==> src/rtl/com_pkg.sv <==
`default_nettype none
// ============================================================================
// Module      : com_pkg
// Description : Shared widths, enums and channel-expansion helpers for the
//               centre-of-mass pixel path.
// Revision    : 1.0
// ============================================================================
package com_pkg;

    localparam int X_W   = 11;
    localparam int Y_W   = 10;
    localparam int CNT_W = 20;

    typedef enum logic [1:0] {
        CHAN_R   = 2'd0,
        CHAN_G   = 2'd1,
        CHAN_B   = 2'd2,
        CHAN_RSV = 2'd3
    } chan_e;

    typedef enum logic [1:0] {
        ST_WAIT_SOF = 2'd0,
        ST_SCAN     = 2'd1,
        ST_FLUSH    = 2'd2
    } state_e;

    // MSB replication keeps full-scale inputs at 8'hFF and zero at 8'h00.
    function automatic logic [7:0] expand5(input logic [4:0] v);
        return {v, v[4:2]};
    endfunction

    function automatic logic [7:0] expand6(input logic [5:0] v);
        return {v, v[5:4]};
    endfunction

endpackage
`default_nettype wire

==> src/rtl/rgb565_chan_extract.sv <==
`default_nettype none
// ============================================================================
// Module      : rgb565_chan_extract
// Description : Selects one RGB565 channel and expands it to 8 bits.
// Revision    : 1.0
// ============================================================================
module rgb565_chan_extract
    import com_pkg::*;
(
    input  logic [15:0] pixel_i,
    input  logic [1:0]  chan_sel_i,
    output logic [7:0]  chan_o
);

    always_comb begin
        chan_o = expand5(pixel_i[15:11]);
        case (chan_e'(chan_sel_i))
            CHAN_G:  chan_o = expand6(pixel_i[10:5]);
            CHAN_B:  chan_o = expand5(pixel_i[4:0]);
            default: chan_o = expand5(pixel_i[15:11]);
        endcase
    end

endmodule
`default_nettype wire

==> src/rtl/com_pixel_source.sv <==
`default_nettype none
// ============================================================================
// Module      : com_pixel_source
// Description : Raster tracker and channel-window mask generator producing
//               (x, y, valid) and an end-of-frame tabulate pulse.
// Revision    : 1.0
// ============================================================================
module com_pixel_source
    import com_pkg::*;
#(
    parameter int H_ACTIVE = 1024,
    parameter int V_ACTIVE = 768
) (
    input  logic             clk_in,
    input  logic             rst_n_in,
    input  logic [15:0]      pixel_in,
    input  logic             pixel_valid_in,
    input  logic             sof_in,
    input  logic [1:0]       chan_sel_in,
    input  logic [7:0]       lo_in,
    input  logic [7:0]       hi_in,
    output logic [X_W-1:0]   x_out,
    output logic [Y_W-1:0]   y_out,
    output logic             valid_out,
    output logic             tabulate_out,
    output logic [CNT_W-1:0] count_out
);

    localparam logic [X_W-1:0] X_LAST = X_W'(H_ACTIVE - 1);
    localparam logic [Y_W-1:0] Y_LAST = Y_W'(V_ACTIVE - 1);

    state_e              state_q;
    logic [X_W-1:0]      x_q;
    logic [Y_W-1:0]      y_q;
    logic [1:0]          chan_sel_q;
    logic [7:0]          lo_q;
    logic [7:0]          hi_q;
    logic [1:0]          tab_cnt_q;

    logic                s1_valid_q;
    logic [X_W-1:0]      s1_x_q;
    logic [Y_W-1:0]      s1_y_q;
    logic [7:0]          s1_chan_q;

    logic                valid_q;
    logic [X_W-1:0]      x_out_q;
    logic [Y_W-1:0]      y_out_q;
    logic                tab_q;
    logic [CNT_W-1:0]    count_q;
    logic [CNT_W-1:0]    cnt_q;
    logic [CNT_W-1:0]    cnt_d;

    logic                w_sof_acc;
    logic                w_accept;
    logic                w_last;
    logic                w_tab_fire;
    logic                w_mask;
    logic [X_W-1:0]      w_x_cur;
    logic [Y_W-1:0]      w_y_cur;
    logic [1:0]          w_chan_sel;
    logic [7:0]          w_chan;

    // A start-of-frame pixel is always (0,0) and uses the freshly presented thresholds.
    assign w_sof_acc  = pixel_valid_in & sof_in;
    assign w_accept   = pixel_valid_in & (sof_in | (state_q == ST_SCAN));
    assign w_x_cur    = sof_in ? '0 : x_q;
    assign w_y_cur    = sof_in ? '0 : y_q;
    assign w_last     = w_accept & (w_x_cur == X_LAST) & (w_y_cur == Y_LAST);
    assign w_chan_sel = w_sof_acc ? chan_sel_in : chan_sel_q;
    assign w_tab_fire = (tab_cnt_q == 2'd1);
    assign w_mask     = s1_valid_q & (s1_chan_q >= lo_q) & (s1_chan_q <= hi_q);

    rgb565_chan_extract u_extract (
        .pixel_i    (pixel_in),
        .chan_sel_i (w_chan_sel),
        .chan_o     (w_chan)
    );

    always_ff @(posedge clk_in or negedge rst_n_in) begin
        if (!rst_n_in) begin
            state_q    <= ST_WAIT_SOF;
            x_q        <= '0;
            y_q        <= '0;
            chan_sel_q <= 2'd0;
            lo_q       <= '0;
            hi_q       <= '0;
            tab_cnt_q  <= 2'd0;
        end else begin
            if (w_sof_acc) begin
                chan_sel_q <= chan_sel_in;
                lo_q       <= lo_in;
                hi_q       <= hi_in;
            end
            if (w_accept) begin
                if (w_x_cur == X_LAST) begin
                    x_q <= '0;
                    y_q <= (w_y_cur == Y_LAST) ? '0 : w_y_cur + Y_W'(1);
                end else begin
                    x_q <= w_x_cur + X_W'(1);
                    y_q <= w_y_cur;
                end
            end
            // Tabulate tracks the drain independently so a new frame may start in FLUSH.
            if (w_last) begin
                tab_cnt_q <= 2'd2;
            end else if (tab_cnt_q != 2'd0) begin
                tab_cnt_q <= tab_cnt_q - 2'd1;
            end
            case (state_q)
                ST_WAIT_SOF: begin
                    if (w_sof_acc) state_q <= w_last ? ST_FLUSH : ST_SCAN;
                end
                ST_SCAN: begin
                    if (w_last) state_q <= ST_FLUSH;
                end
                ST_FLUSH: begin
                    if (w_sof_acc)       state_q <= w_last ? ST_FLUSH : ST_SCAN;
                    else if (w_tab_fire) state_q <= ST_WAIT_SOF;
                end
                default: state_q <= ST_WAIT_SOF;
            endcase
        end
    end

    always_comb begin
        cnt_d = cnt_q + {{(CNT_W-1){1'b0}}, w_mask};
        if (w_tab_fire) begin
            cnt_d = {{(CNT_W-1){1'b0}}, w_mask};
        end
        if (w_sof_acc && (state_q == ST_SCAN)) begin
            cnt_d = '0;
        end
    end

    always_ff @(posedge clk_in or negedge rst_n_in) begin
        if (!rst_n_in) begin
            s1_valid_q <= 1'b0;
            s1_x_q     <= '0;
            s1_y_q     <= '0;
            s1_chan_q  <= '0;
            valid_q    <= 1'b0;
            x_out_q    <= '0;
            y_out_q    <= '0;
            tab_q      <= 1'b0;
            count_q    <= '0;
            cnt_q      <= '0;
        end else begin
            s1_valid_q <= w_accept;
            if (w_accept) begin
                s1_x_q    <= w_x_cur;
                s1_y_q    <= w_y_cur;
                s1_chan_q <= w_chan;
            end
            valid_q <= w_mask;
            if (w_mask) begin
                x_out_q <= s1_x_q;
                y_out_q <= s1_y_q;
            end
            tab_q <= w_tab_fire;
            if (w_tab_fire) begin
                count_q <= cnt_q;
            end
            cnt_q <= cnt_d;
        end
    end

    assign x_out        = x_out_q;
    assign y_out        = y_out_q;
    assign valid_out    = valid_q;
    assign tabulate_out = tab_q;
    assign count_out    = count_q;

endmodule
`default_nettype wire

==> config.mk <==
export PLATFORM = asap7
export DESIGN_NAME = com_pixel_source
export DESIGN_NICKNAME = d
export VERILOG_FILES = /design/src/rtl/com_pkg.sv /design/src/rtl/rgb565_chan_extract.sv /design/src/rtl/com_pixel_source.sv
export SDC_FILE = /design/constraint.sdc
export NUM_CORES = 1
export LEC_CHECK = 0
export BUFFER_PORTS_ARGS = -buffer_cell BUFx2_ASAP7_75t_R
export CAP_MARGIN = 20
export CORE_MARGIN = 0.5
export CORE_UTILIZATION = 45
export CORNER = BC
export CTS_BUF_LIST = BUFx8_ASAP7_75t_R
export DETAILED_ROUTE_END_ITERATION = 16
export PLACE_DENSITY_LB_ADDON = 0.2
export SYNTH_ARGS = -nofsm -noshare
export SYNTH_HDL_FRONTEND = slang
export SYNTH_SLANG_ARGS = --single-unit
==> constraint.sdc <==
# times in ps, capacitances in fF
create_clock -name clk_in -period 390 [get_ports clk_in]
set_clock_uncertainty 5 [all_clocks]
set_input_delay 19.5 -clock clk_in [delete_from_list [all_inputs] [get_ports clk_in]]
set_output_delay 19.5 -clock clk_in [all_outputs]
set_load 0.5 [all_outputs]
Word level (Yosys, flattened, before mapping):

Cells that the tools add are included.

* add/sub/neg operators: 4
* order comparisons: 2
* eq/ne operators: 10
* multiplexer cells: 17
* bitwise gates (word level): 7
* reductions and logical operators: 5

Operators with widths (number)
* 2-to-1 mux 20 bit: 2
* 2-to-1 mux 10 bit: 3
* 2-to-1 mux 11 bit: 2
* adder 20 x 1 -> 20 bit: 1
* 2-to-1 mux 2 bit: 8
* one-hot mux 8 bit (2 select lines): 1
* adder 11 x 1 -> 11 bit, second input constant: 1
* == test 11 x 10 -> 1 bit, second input constant: 1
* adder 10 x 1 -> 10 bit, second input constant: 1
* == test 10 bit, second input constant: 1
* greater-or-equal comparator 8 bit: 1
* less-or-equal comparator 8 bit: 1
* bitwise AND 1 bit: 6
* == test 2 x 1 -> 1 bit, second input constant: 3
* one-hot mux 2 bit (3 select lines): 1
* == test 2 bit, second input constant: 2
* inequality test 2 bit, second input constant: 2
* nonzero test 2 bit: 2
* inequality test 3 bit, second input constant: 1
* AND reduction 3 bit: 1
* zero test 2 bit: 1
* subtractor 2 x 1 -> 2 bit, second input constant: 1
* logical AND 1 bit: 1
* bitwise OR 1 bit: 1

* register bits: 136
* input bits: 38
* output and inout port bits: 43
* logic and storage cells: 62

Longest topological paths before layout:

Gate-level depths: netlist of run 1.

* word-level depth: 8
* depth in mapped cells: 10
* gate-level depth less buffers: 9

Modules after synthesis:

Synthesis of run 1 repeated with hierarchy kept, for this count alone.

* cell total of the unflattened synthesis: 699
* area total of the unflattened synthesis: 103.445 sq um

Modules (own cells, without submodules)
* com_pixel_source: instances 1, cells each 656, area each 99.683 sq um, seq. area each 51.555 sq um
* rgb565_chan_extract: instances 1, cells each 43, area each 3.762 sq um, seq. area each 0.000 sq um

Least setup slack after synthesis of run 1:

Ideal clock, no wire load.

* path type: register -> register
* start: register s1_chan_q[7]
* end: register x_out_q[5] (netlist: x_out[5])
* setup time: 14.7 ps
* arrival time: 292.1 ps
* data required time: 370.3 ps
* slack: 78.2 ps
* stages on the path, launching flop included: 10
* buffers on the path: 1
* clock period less this slack: 311.8 ps
* cell sequence: DFFASRHQNx1 > XNOR2x2 > OA211x2 > OA211x2 > AO221x1 > NAND3x1 > INVx1 > BUFx2 > NAND2x1 > OA21x2

* longest elaborated chain between the ends: 3
* elaborated cells between the ends (all ways): 4
* those cells by class: order compare: 2; bitwise: 2

Ends and longest elaborated chain
* start, declared: line com_pixel_source.sv:43 `logic [7:0] s1_chan_q;`
* start signal, assigned: line com_pixel_source.sv:152 `s1_chan_q <= w_chan;`
* greater-or-equal comparator 8 bit: line com_pixel_source.sv:71 `assign w_mask = s1_valid_q & (s1_chan_q >= lo_q) & (s1_chan_q <= hi_q);`
* bitwise AND 1 bit: line com_pixel_source.sv:71
* bitwise AND 1 bit *: line com_pixel_source.sv:71
* end signal, assigned: line com_pixel_source.sv:156 `x_out_q <= s1_x_q;`
* end, declared: line com_pixel_source.sv:46 `logic [X_W-1:0] x_out_q;`

Mark *: on every way between the ends. The rest lies on a longest branch, timed or not.
A chain may end at the register's enable or synchronous reset.

Worst setup path in the final report of run 1:

* start: register x_q[1]
* end: register state_q[0]

* longest elaborated chain between the ends: 7
* elaborated cells between the ends (all ways): 10
* those cells by class: eq/ne: 2; mux: 5; bitwise: 2; reduce/logical: 1

Ends and longest elaborated chain
* start, declared: line com_pixel_source.sv:33 `logic [X_W-1:0] x_q;`
* start signal, assigned: line com_pixel_source.sv:99 `x_q <= w_x_cur + X_W'(1);`
* 2-to-1 mux 11 bit *: line com_pixel_source.sv:66 `assign w_x_cur = sof_in ? '0 : x_q;`
* == test 11 x 10 -> 1 bit *: line com_pixel_source.sv:68 `assign w_last = w_accept & (w_x_cur == X_LAST) & (w_y_cur == Y_LAST);`
* bitwise AND 1 bit * (2 in series): line com_pixel_source.sv:68
* 2-to-1 mux 2 bit: line com_pixel_source.sv:111, com_pixel_source.sv:117
* 2-to-1 mux 2 bit, on equally long branches: line com_pixel_source.sv:117, com_pixel_source.sv:111
* one-hot mux 2 bit (3 select lines): line com_pixel_source.sv:109 `case (state_q)`
* end signal, assigned: line com_pixel_source.sv:111 `if (w_sof_acc) state_q <= w_last ? ST_FLUSH : ST_SCAN;`
* end signal, assigned: line com_pixel_source.sv:117 `if (w_sof_acc) state_q <= w_last ? ST_FLUSH : ST_SCAN;`
* end, declared: line com_pixel_source.sv:32 `state_e state_q;`

Mark *: on every way between the ends. The rest lies on a longest branch, timed or not. The select of a mux whose other input is x is not followed.

==> results of run 1 <==
==> layout make-up <==
cell class	count	area [um^2]
repair buffers	150	11.34
multi-input cells	358	37.88
fillers	1105	90.57
clock inverters	11	0.6998
tie cells	136	5.949
inverters	79	3.455
flip-flops and latches	136	51.55
well taps	106	3.091
clock buffers	19	3.324
==> registers in the layout, indices dropped and copies added, names as in the netlist, 8 cells and up <==
name,cells
cnt_q,20
count_out,20
hi_q,8
lo_q,8
s1_chan_q,8
s1_x_q,11
s1_y_q,10
x_out,11
x_q,11
y_out,10
y_q,10
==> layer usage <==
metal,track usage [%],vias up
M3,18.45,344
M5,2.383,0
M6,0,0
M4,2.331,53
M7,0,-
M1,-,2467
M2,21.15,3753
==> power breakdown <==
| group | leakage [uW] | switching, uW | internal [uW] |
|---|---|---|---|
| Sequential | 0.0146 | 59.7 | 484 |
| Combinational | 0.0360 | 218 | 220 |
| Clock | 0.00332 | 193 | 229 |
==> cell families (layout without fill, tap and decap cells) <==
kind of cell / Yosys count / count (layout)
AOI/OAI and AO/OA: 179 / 179
xor gates and xnor gates: 17 / 17
adders and majority gates: 4 / 4
buffers and inverters: 114 / 259
DFF: 136 / 136
other: 1 / 136
and+or+nand+nor: 158 / 158
==> cell usage in the layout (no fill, tap or decap), types with 6 or more instances in the layout <==
cell,instances
NOR2x1,21
INVx2,6
XNOR2x2,14
OR5x1,7
OA21x2,53
BUFx8,19
OR2x2,7
BUFx3,8
AOI21x1,12
OA211x2,25
AND3x1,15
INVx1,80
OAI22x1,20
DFFASRHQNx1,136
OR3x1,27
TIEHIx1,136
NAND2x1,56
AO21x1,26
OR4x1,19
OAI21x1,29
BUFx2,138
AOI22x1,9
==> per-stage QoR <==
step	hold slack (ps)	area (um^2)
finish	2.686	117.3
floorplan	-2.404	101.5
global placement	29.49	109.0
global route	0.4338	117.3
detailed placement	29.61	109.0
CTS	0.02808	116.9
==> worst paths after layout <==
path | from | end | slack [ps]
max | x_q[1] | state_q[0] | 58
min | hi_in[5] | hi_q[5] | 3
max reg2reg | x_q[1] | state_q[0] | 58
min reg2reg | x_q[10] | s1_x_q[10] | 34
max in group asynchronous | rst_n_in | count_out[9] | 301
min in group asynchronous | rst_n_in | cnt_q[8] | 5
==> timing repair <==
| item | in CTS | in global routing |
|---|---|---|
| setup buffers | 0 | 0 |
| endpoints found under the hold margin | 71 | 5 |
| hold buffers | 54 | 5 |
==> worst max-delay path, delay by kind of cell, from the launching register on <==
family	cells	cell delay, ps
flip-flops	1	57
AO/OA/AOI/OAI	1	18
AND/OR/NAND/NOR	7	244
==> impl_metrics.py, run 1 <==
metrics = {
    "timing": {
        "rsz0062_at_grt": "false",
        "period_share_pct": 85.02,
        "tns_ps": 0,
        "fmax_ghz": 3.016,
        "final_max_slew_viol_count": 0,
        "finalSetupViolCount": 0,
        "period_needed_ps": 331.6,
        "fin_ws_ps": 58.44,
        "hold_viol": 0,
        "max-slew-margin-rel_pct": 58.62,
        "tightest_slew_ps": 132.4,
    },
    "floorplan": {
        "die_w_um": 15.57,
        "ios": 81,
        "rows": 53,
        "start_util_pct": 45.98,
        "core-area_um2": 207.9,
        "die_height_um": 15.57,
        "die_area_um2": 242.5,
    },
    "detailed_routing": {
        "routed_wl_um": 1741,
        "top_layer_used": "M5",
        "dr.pass1.iters": 4,
        "wl_per_cell_um": 1.750,
        "m2_length_um": 682,
        "vias": 6617,
        "antenna_left": 0,
        "wl_m3_um": 889,
        "drt-initial-drc-count": 162,
        "avgViaCountPerCell": 6.650,
        "drc": 0,
        "wl_m4_um": 132,
    },
    "power": {
        "vdd_drop_max_v": 0.003545,
        "finalPower_uw": 1405,
        "p_leak_uw": 0.05391,
        "power.density_mw_per_mm2": 11980,
    },
    "flow_run": {
        "drv_cap": 0,
    },
    "layout": {
        "syn_to_final_growth_pct": 22.73,
        "post-route-util_pct": 56.43,
        "insertedDiodeCount": 0,
        "nets": 916,
        "drive_gt1_share_pct": 32.73,
        "layoutNonFillerInstCount": 995,
    },
    "critical_path": {
        "cp_cell_sequence": "OR5x1, OR3x1, OR2x2, OR4x1, OR5x1, OR4x1, AND3x1, AO21x2",
        "required_ps": 427,
        "slowest_stage": "DFFASRHQNx1",
        "startpoint_type": "flip-flop",
        "slowest_delay_ps": 57,
        "worstPathArrival_ps": 368,
        "critPathKind": "reg2reg",
        "cp-end-kind": "flip-flop",
        "crit_fanout": 6,
        "r2r_cells": 8,
    },
    "cts": {
        "clockRootBuffer": "BUFx8",
        "clk_pin_slew_ps": 13,
        "clkLatencyLatePin_ps": 48,
        "cts_resized": 0,
        "numCtsBuffers": 17,
        "cts_tree": "done",
        "cts.sinks": 136,
        "htree_levels": 4,
        "cts_buffer_depth": 2,
    },
    "grt": {
        "grt_usage_pct": 9.031,
        "grt_max_degree": 55,
        "grt_first_pass_wirelength_um": 2887,
        "grt_pass1_vias": 6175,
        "grt_overflow": 0,
    },
    "synthesis": {
        "yosysUniqueCellTypes": 28,
        "yosysTopAreaCellShare_pct": 53.94,
        "postSynthCellCount": 609,
        "synth.cell_area_um2": 95.57,
        "synthTopCellsByArea": "DFFASRHQNx1 54%, OA21x2 5.7%, NAND2x1 5.1%",
        "synthAdderAreaFrac_pct": 0.5492,
        "synth_warnings": 1,
        "yosys.cell_count.top_type": "DFFASRHQNx1",
        "synth_top_cell_by_area": "DFFASRHQNx1",
        "synth_common_cells": "136 x DFFASRHQNx1, 79 x INVx1, 56 x NAND2x1",
        "synth-seq-cells": 136,
        "synth-async-reset-ratio_pct": 100.0,
        "yosysSeqAreaShare_pct": 53.94,
        "postSynthAreaPerCell_um2": 0.1569,
        "synth_compound_area_share_pct": 21.19,
        "synthXorXnorAreaFrac_pct": 2.853,
        "ys.flop_type": "DFFASRHQNx1",
        "synthSimpleGateAreaFrac_pct": 15.04,
        "synth_comb_area_leader": "compound AO/OA/AOI/OAI gates",
    },
    "placement": {
        "place.gp.congestion": 0.5299,
        "hpwl_um": 1179,
        "pre_cts_ws_ps": 64.79,
        "portBuffers": 80,
        "dp.cells": 906,
    },
    "hold_path": {
        "worstHoldPathCells": 4,
        "min_path_type": "in2reg",
    },
    "outcome": {
        "status": "complete, no violations",
    },
}
Note: power is estimated with default switching activity, not from simulation.
==> run 2: changes to the inputs <==
- CORE_UTILIZATION: 45 -> 61
==> impl_metrics.py, run 2 (synthesis results as in run 1) <==
metrics = {
    "power": {
        "comb_power_share_pct": 30.4,
        "switching_power_uw": 482.0,
        "clkPwrFrac_pct": 31.4,
        "seqPwrFrac_pct": 38.1,
        "p_sw_share_pct": 33.72,
        "p_leak_uw": 0.05359,
        "intPower_uw": 947.5,
        "power.density_mw_per_mm2": 12270,
        "vdd_drop_max_v": 0.003786,
    },
    "floorplan": {
        "start_util_pct": 61.69,
        "core-area_um2": 154.9,
        "ios": 81,
        "rows": 46,
        "die_area_um2": 182.7,
        "die_height_um": 13.52,
        "die_w_um": 13.52,
    },
    "critical_path": {
        "worstPathArrival_ps": 373,
        "r2r_cells": 8,
        "crit_fanout": 6,
        "required_ps": 427,
        "startpoint_type": "flip-flop",
        "cp-end-kind": "flip-flop",
        "critPathKind": "reg2reg",
    },
    "detailed_routing": {
        "wl_m3_um": 877,
        "m2_length_um": 570,
        "routed_wl_um": 1648,
        "wl_per_cell_um": 1.689,
        "drt-initial-drc-count": 157,
        "vias": 6630,
        "drc": 0,
        "dr.pass1.iters": 4,
        "antenna_left": 0,
        "avgViaCountPerCell": 6.793,
        "wl_m4_um": 162,
    },
    "layout": {
        "insertedDiodeCount": 0,
        "drive_gt1_share_pct": 32.35,
        "nets": 909,
        "final_cell_mix": "136 x DFFASRHQNx1, 136 x TIEHIx1, 131 x BUFx2",
        "syn_to_final_growth_pct": 21.92,
    },
    "timing": {
        "hold_viol": 0,
        "tns_ps": 0,
        "tightest_slew_ps": 183.2,
        "final_max_slew_viol_count": 0,
        "period_share_pct": 86.18,
        "finalSetupViolCount": 0,
        "max-slew-margin-rel_pct": 42.74,
        "rsz0062_at_grt": "false",
        "hold_ws_ps": 1.063,
        "fmax_ghz": 2.975,
        "period_needed_ps": 336.1,
    },
    "cts": {
        "cts_tree": "done",
        "clockRootBuffer": "BUFx8",
        "htree_levels": 4,
        "cts.sinks": 136,
        "clkLatencyLatePin_ps": 48,
        "numCtsBuffers": 17,
        "cts_buffer_depth": 2,
        "clk_pin_slew_ps": 12,
    },
    "grt": {
        "grt_max_degree": 71,
        "grt_first_pass_wirelength_um": 2752,
        "grt_pass1_vias": 5982,
        "grt_usage_pct": 11.78,
        "grt_overflow": 0,
    },
    "placement": {
        "portBuffers": 80,
        "hpwl_um": 1135,
        "place.gp.congestion": 0.5386,
    },
    "hold_path": {
        "min_path_type": "in2async",
    },
    "outcome": {
        "status": "complete, no violations",
    },
    "flow_run": {
        "drv_cap": 0,
    },
}
-- run 2: cell count changes in the layout (fill, tap and decap cells not counted) --
cell | previous run | this run
INVx3 | 3 | 5
INVx4 | 1 | 2
BUFx3 | 8 | 12
INVx5 | 0 | 2
INVx2 | 6 | 2
BUFx2 | 138 | 131
BUFx8 | 19 | 20
BUFx6f | 4 | 0
-- run 2: area by class of cell --
| cell class | instances | area (um^2) |
|---|---|---|
| tie cells | 136 | 5.949 |
| clock buffers | 20 | 3.499 |
| fillers | 769 | 38.40 |
| repair buffers | 143 | 10.60 |
| well taps | 92 | 2.683 |
| clock inverters | 12 | 0.9040 |
| flip-flops and latches | 136 | 51.55 |
| inverters | 79 | 3.455 |
| multi-input cells | 358 | 37.88 |
-- run 2: power by group through the flow --
| stage | Combinational [uW] | Sequential [uW] | Clock, uW |
|---|---|---|---|
| 2_1_floorplan | 339 | 537 | 0 |
| 3_3_place_gp | 411 | 551 | 0 |
| 3_5_place_dp | 416 | 553 | 0 |
| 4_1_cts | 434 | 545 | 451 |
| 5_1_grt | 457 | 549 | 468 |
| 6_report | 435 | 545 | 450 |
-- run 2: per-stage QoR --
stage / total power, uW / cells / utilization [%] / instance area (um^2) / worst slack, ps
after global routing: 1474 / 976 / 75.21 / 116.5 / 49.41
final: 1430 / 976 / 75.21 / 116.5 / 53.89
after floorplan: 875.9 / 744 / - / 101.5 / 78.25
after CTS: 1430 / 976 / 75.21 / 116.5 / 58.26
after global placement: 962.5 / 892 / 69.92 / 108.3 / 68.39
after detailed placement: 969.3 / 892 / 69.92 / 108.3 / 61.73
-- run 2: worst max-delay path, cell delays in order (launching register included) --
cell,delay [ps]
DFFASRHQNx1,58
OR5x1,51
OR3x1,34
OR2x2,25
OR4x1,34
OR5x1,44
OR4x1,40
AND3x1,19
AO21x2,18
-- run 2: per-layer routing --
| metal | global-route usage (%) | vias to the layer above | part of all wire [%] |
|---|---|---|---|
| M3 | 25.04 | 444 | 53 |
| M4 | 2.608 | 43 | 9.8 |
| M7 | 0 | - | 0 |
| M2 | 26.95 | 3688 | 35 |
| M5 | 3.158 | 0 | 2.2 |
| M6 | 0 | 0 | 0 |
| M1 | - | 2455 | - |
-- run 2: final timing paths --
kind                          start  slack, ps            to
setup / recovery             x_q[1]         54    state_q[0]
hold / removal             rst_n_in          1  count_out[9]
setup reg to reg             x_q[1]         54    state_q[0]
hold reg to reg             x_q[10]         33    s1_x_q[10]
max in group asynchronous  rst_n_in        283      x_out[0]
min in group clk_in        hi_in[0]          2       hi_q[0]
-- run 2: timing repair --
| item | in CTS | in global routing |
|---|---|---|
| setup buffers | 0 | 0 |
| resized for setup | 0 | 0 |
| endpoints found under the hold margin | 57 | 0 |
| hold buffers | 52 | 0 |
==> run 3: changes to the inputs <==
- CORE_UTILIZATION: 61 -> 55
- CTS_CLUSTER_DIAMETER: default -> 50
==> impl_metrics.py, run 3 (synthesis results as in run 1) <==
metrics = {
    "critical_path": {
        "critPathKind": "reg2reg",
        "crit_fanout": 6,
        "required_ps": 427,
        "worstPathArrival_ps": 368,
        "cp-end-kind": "flip-flop",
        "startpoint_type": "flip-flop",
    },
    "cts": {
        "clkLatencyLatePin_ps": 48,
        "cts_buffer_depth": 2,
        "cts_resized": 0,
        "clk_pin_slew_ps": 13,
        "cts_setup_buffers": 0,
        "clockRootBuffer": "BUFx8",
        "cts_tree": "done",
        "cts.sinks": 136,
        "htree_levels": 4,
        "numCtsBuffers": 17,
    },
    "flow_run": {
        "drv_cap": 0,
    },
    "floorplan": {
        "rows": 48,
        "core-area_um2": 170.1,
        "start_util_pct": 56.20,
        "die_w_um": 14.18,
        "ios": 81,
        "die_area_um2": 201.1,
        "die_height_um": 14.18,
    },
    "power": {
        "clkPwrFrac_pct": 31.5,
        "comb_power_share_pct": 30.4,
        "p_sw_share_pct": 33.68,
        "vdd_drop_max_v": 0.003218,
        "power.density_mw_per_mm2": 12250,
        "p_leak_uw": 0.05371,
        "switching_power_uw": 481.2,
        "intPower_uw": 947.4,
        "seqPwrFrac_pct": 38.1,
    },
    "timing": {
        "rsz0062_at_grt": "false",
        "finalSetupViolCount": 0,
        "fmax_ghz": 3.019,
        "max-slew-margin-rel_pct": 56.57,
        "hold_viol": 2,
        "tightest_slew_ps": 139.0,
        "period_share_pct": 84.93,
        "hold_ws_ps": -1.849,
        "tns_ps": 0,
        "period_needed_ps": 331.2,
        "final_max_slew_viol_count": 0,
    },
    "grt": {
        "grt_usage_pct": 10.65,
        "grt_pass1_vias": 6045,
        "grt_overflow": 0,
        "grt_first_pass_wirelength_um": 2738,
        "grt_max_degree": 82,
    },
    "detailed_routing": {
        "vias": 6514,
        "drt-initial-drc-count": 154,
        "routed_wl_um": 1643,
        "drc": 0,
        "dr.pass1.iters": 4,
        "avgViaCountPerCell": 6.654,
        "wl_per_cell_um": 1.678,
        "antenna_left": 0,
    },
    "outcome": {
        "violations": "hold timing",
        "status": "finished with violations",
    },
    "placement": {
        "placed_area_um2": 108.6,
        "hpwl_um": 1134,
        "place.gp.congestion": 0.5417,
        "portBuffers": 80,
    },
    "layout": {
        "design_area_um2": 116.7,
        "drive_gt1_share_pct": 32.28,
        "final_cell_mix": "136 x DFFASRHQNx1, 136 x TIEHIx1, 130 x BUFx2",
        "insertedDiodeCount": 0,
        "syn_to_final_growth_pct": 22.07,
        "nets": 908,
    },
    "hold_path": {
        "min_path_type": "in2async",
    },
}
[run 3: changes by cell type in the layout (fill, tap and decap cells not counted), sizes merged]
| cell | delta |
|---|---|
| BUF | -1 |
[run 3: worst paths after layout]
check,from,to,slack [ps],depth (start not counted)
max reg2reg,x_q[1],state_q[0],59,8
max in group asynchronous,rst_n_in,x_q[3],276,4
min in group clk_in,lo_in[1],lo_q[1],2,4
min reg2reg,x_q[10],s1_x_q[10],35,1
min,rst_n_in,lo_q[4],-2,3
max,x_q[1],state_q[0],59,8
[run 3: cell type report]
| class | count | area (um^2) |
|---|---|---|
| Timing Repair Buffer | 142 | 10.64 |
| Inverter | 79 | 3.455 |
| Sequential cell | 136 | 51.55 |
| Tie cell | 136 | 5.949 |
| Fill cell | 878 | 53.39 |
| Multi-Input combinational cell | 358 | 37.88 |
| Clock buffer | 20 | 3.499 |
| Clock inverter | 12 | 0.8894 |
| Tap cell | 96 | 2.799 |
[run 3: power groups by stage]
stage	combinational, uW	sequential [uW]	clock (uW)
after floorplan	339	537	0
after global routing	458	549	468
final	435	545	449
after detailed placement	420	553	0
after CTS	436	545	453
after global placement	413	552	0
[run 3: critical path, cell delays in order (launching register included)]
cell         delay (ps)
DFFASRHQNx1          57
OR5x1                50
OR3x1                34
OR2x2                24
OR4x1                34
OR5x1                44
OR4x1                40
AND3x1               18
AO21x2               18
[run 3: what timing repair did]
action,CTS,global route
hold buffers,50,1
endpoints found under the hold margin,79,1
setup endpoints to repair,0,0
[run 3: per-stage QoR]
stage          util (%)  setup WS [ps]  std cells  power [uW]
2_1_floorplan         -          78.25        744       875.9
3_3_place_gp      63.84          69.47        896       964.1
3_5_place_dp      63.84          63.98        896       972.7
4_1_cts           68.56          60.40        978        1433
5_1_grt           68.60          53.37        979        1476
6_report          68.60          58.78        979        1429
[run 3: layer usage]
| metal | wire, um | up-vias | GRT usage [%] |
|---|---|---|---|
| M7 | 0 | - | 0 |
| M6 | 0 | 0 | 0 |
| M5 | 40 | 0 | 3.106 |
| M4 | 143 | 50 | 2.784 |
| M3 | 863 | 364 | 21.88 |
| M2 | 595 | 3647 | 24.62 |
| M1 | - | 2453 | - |
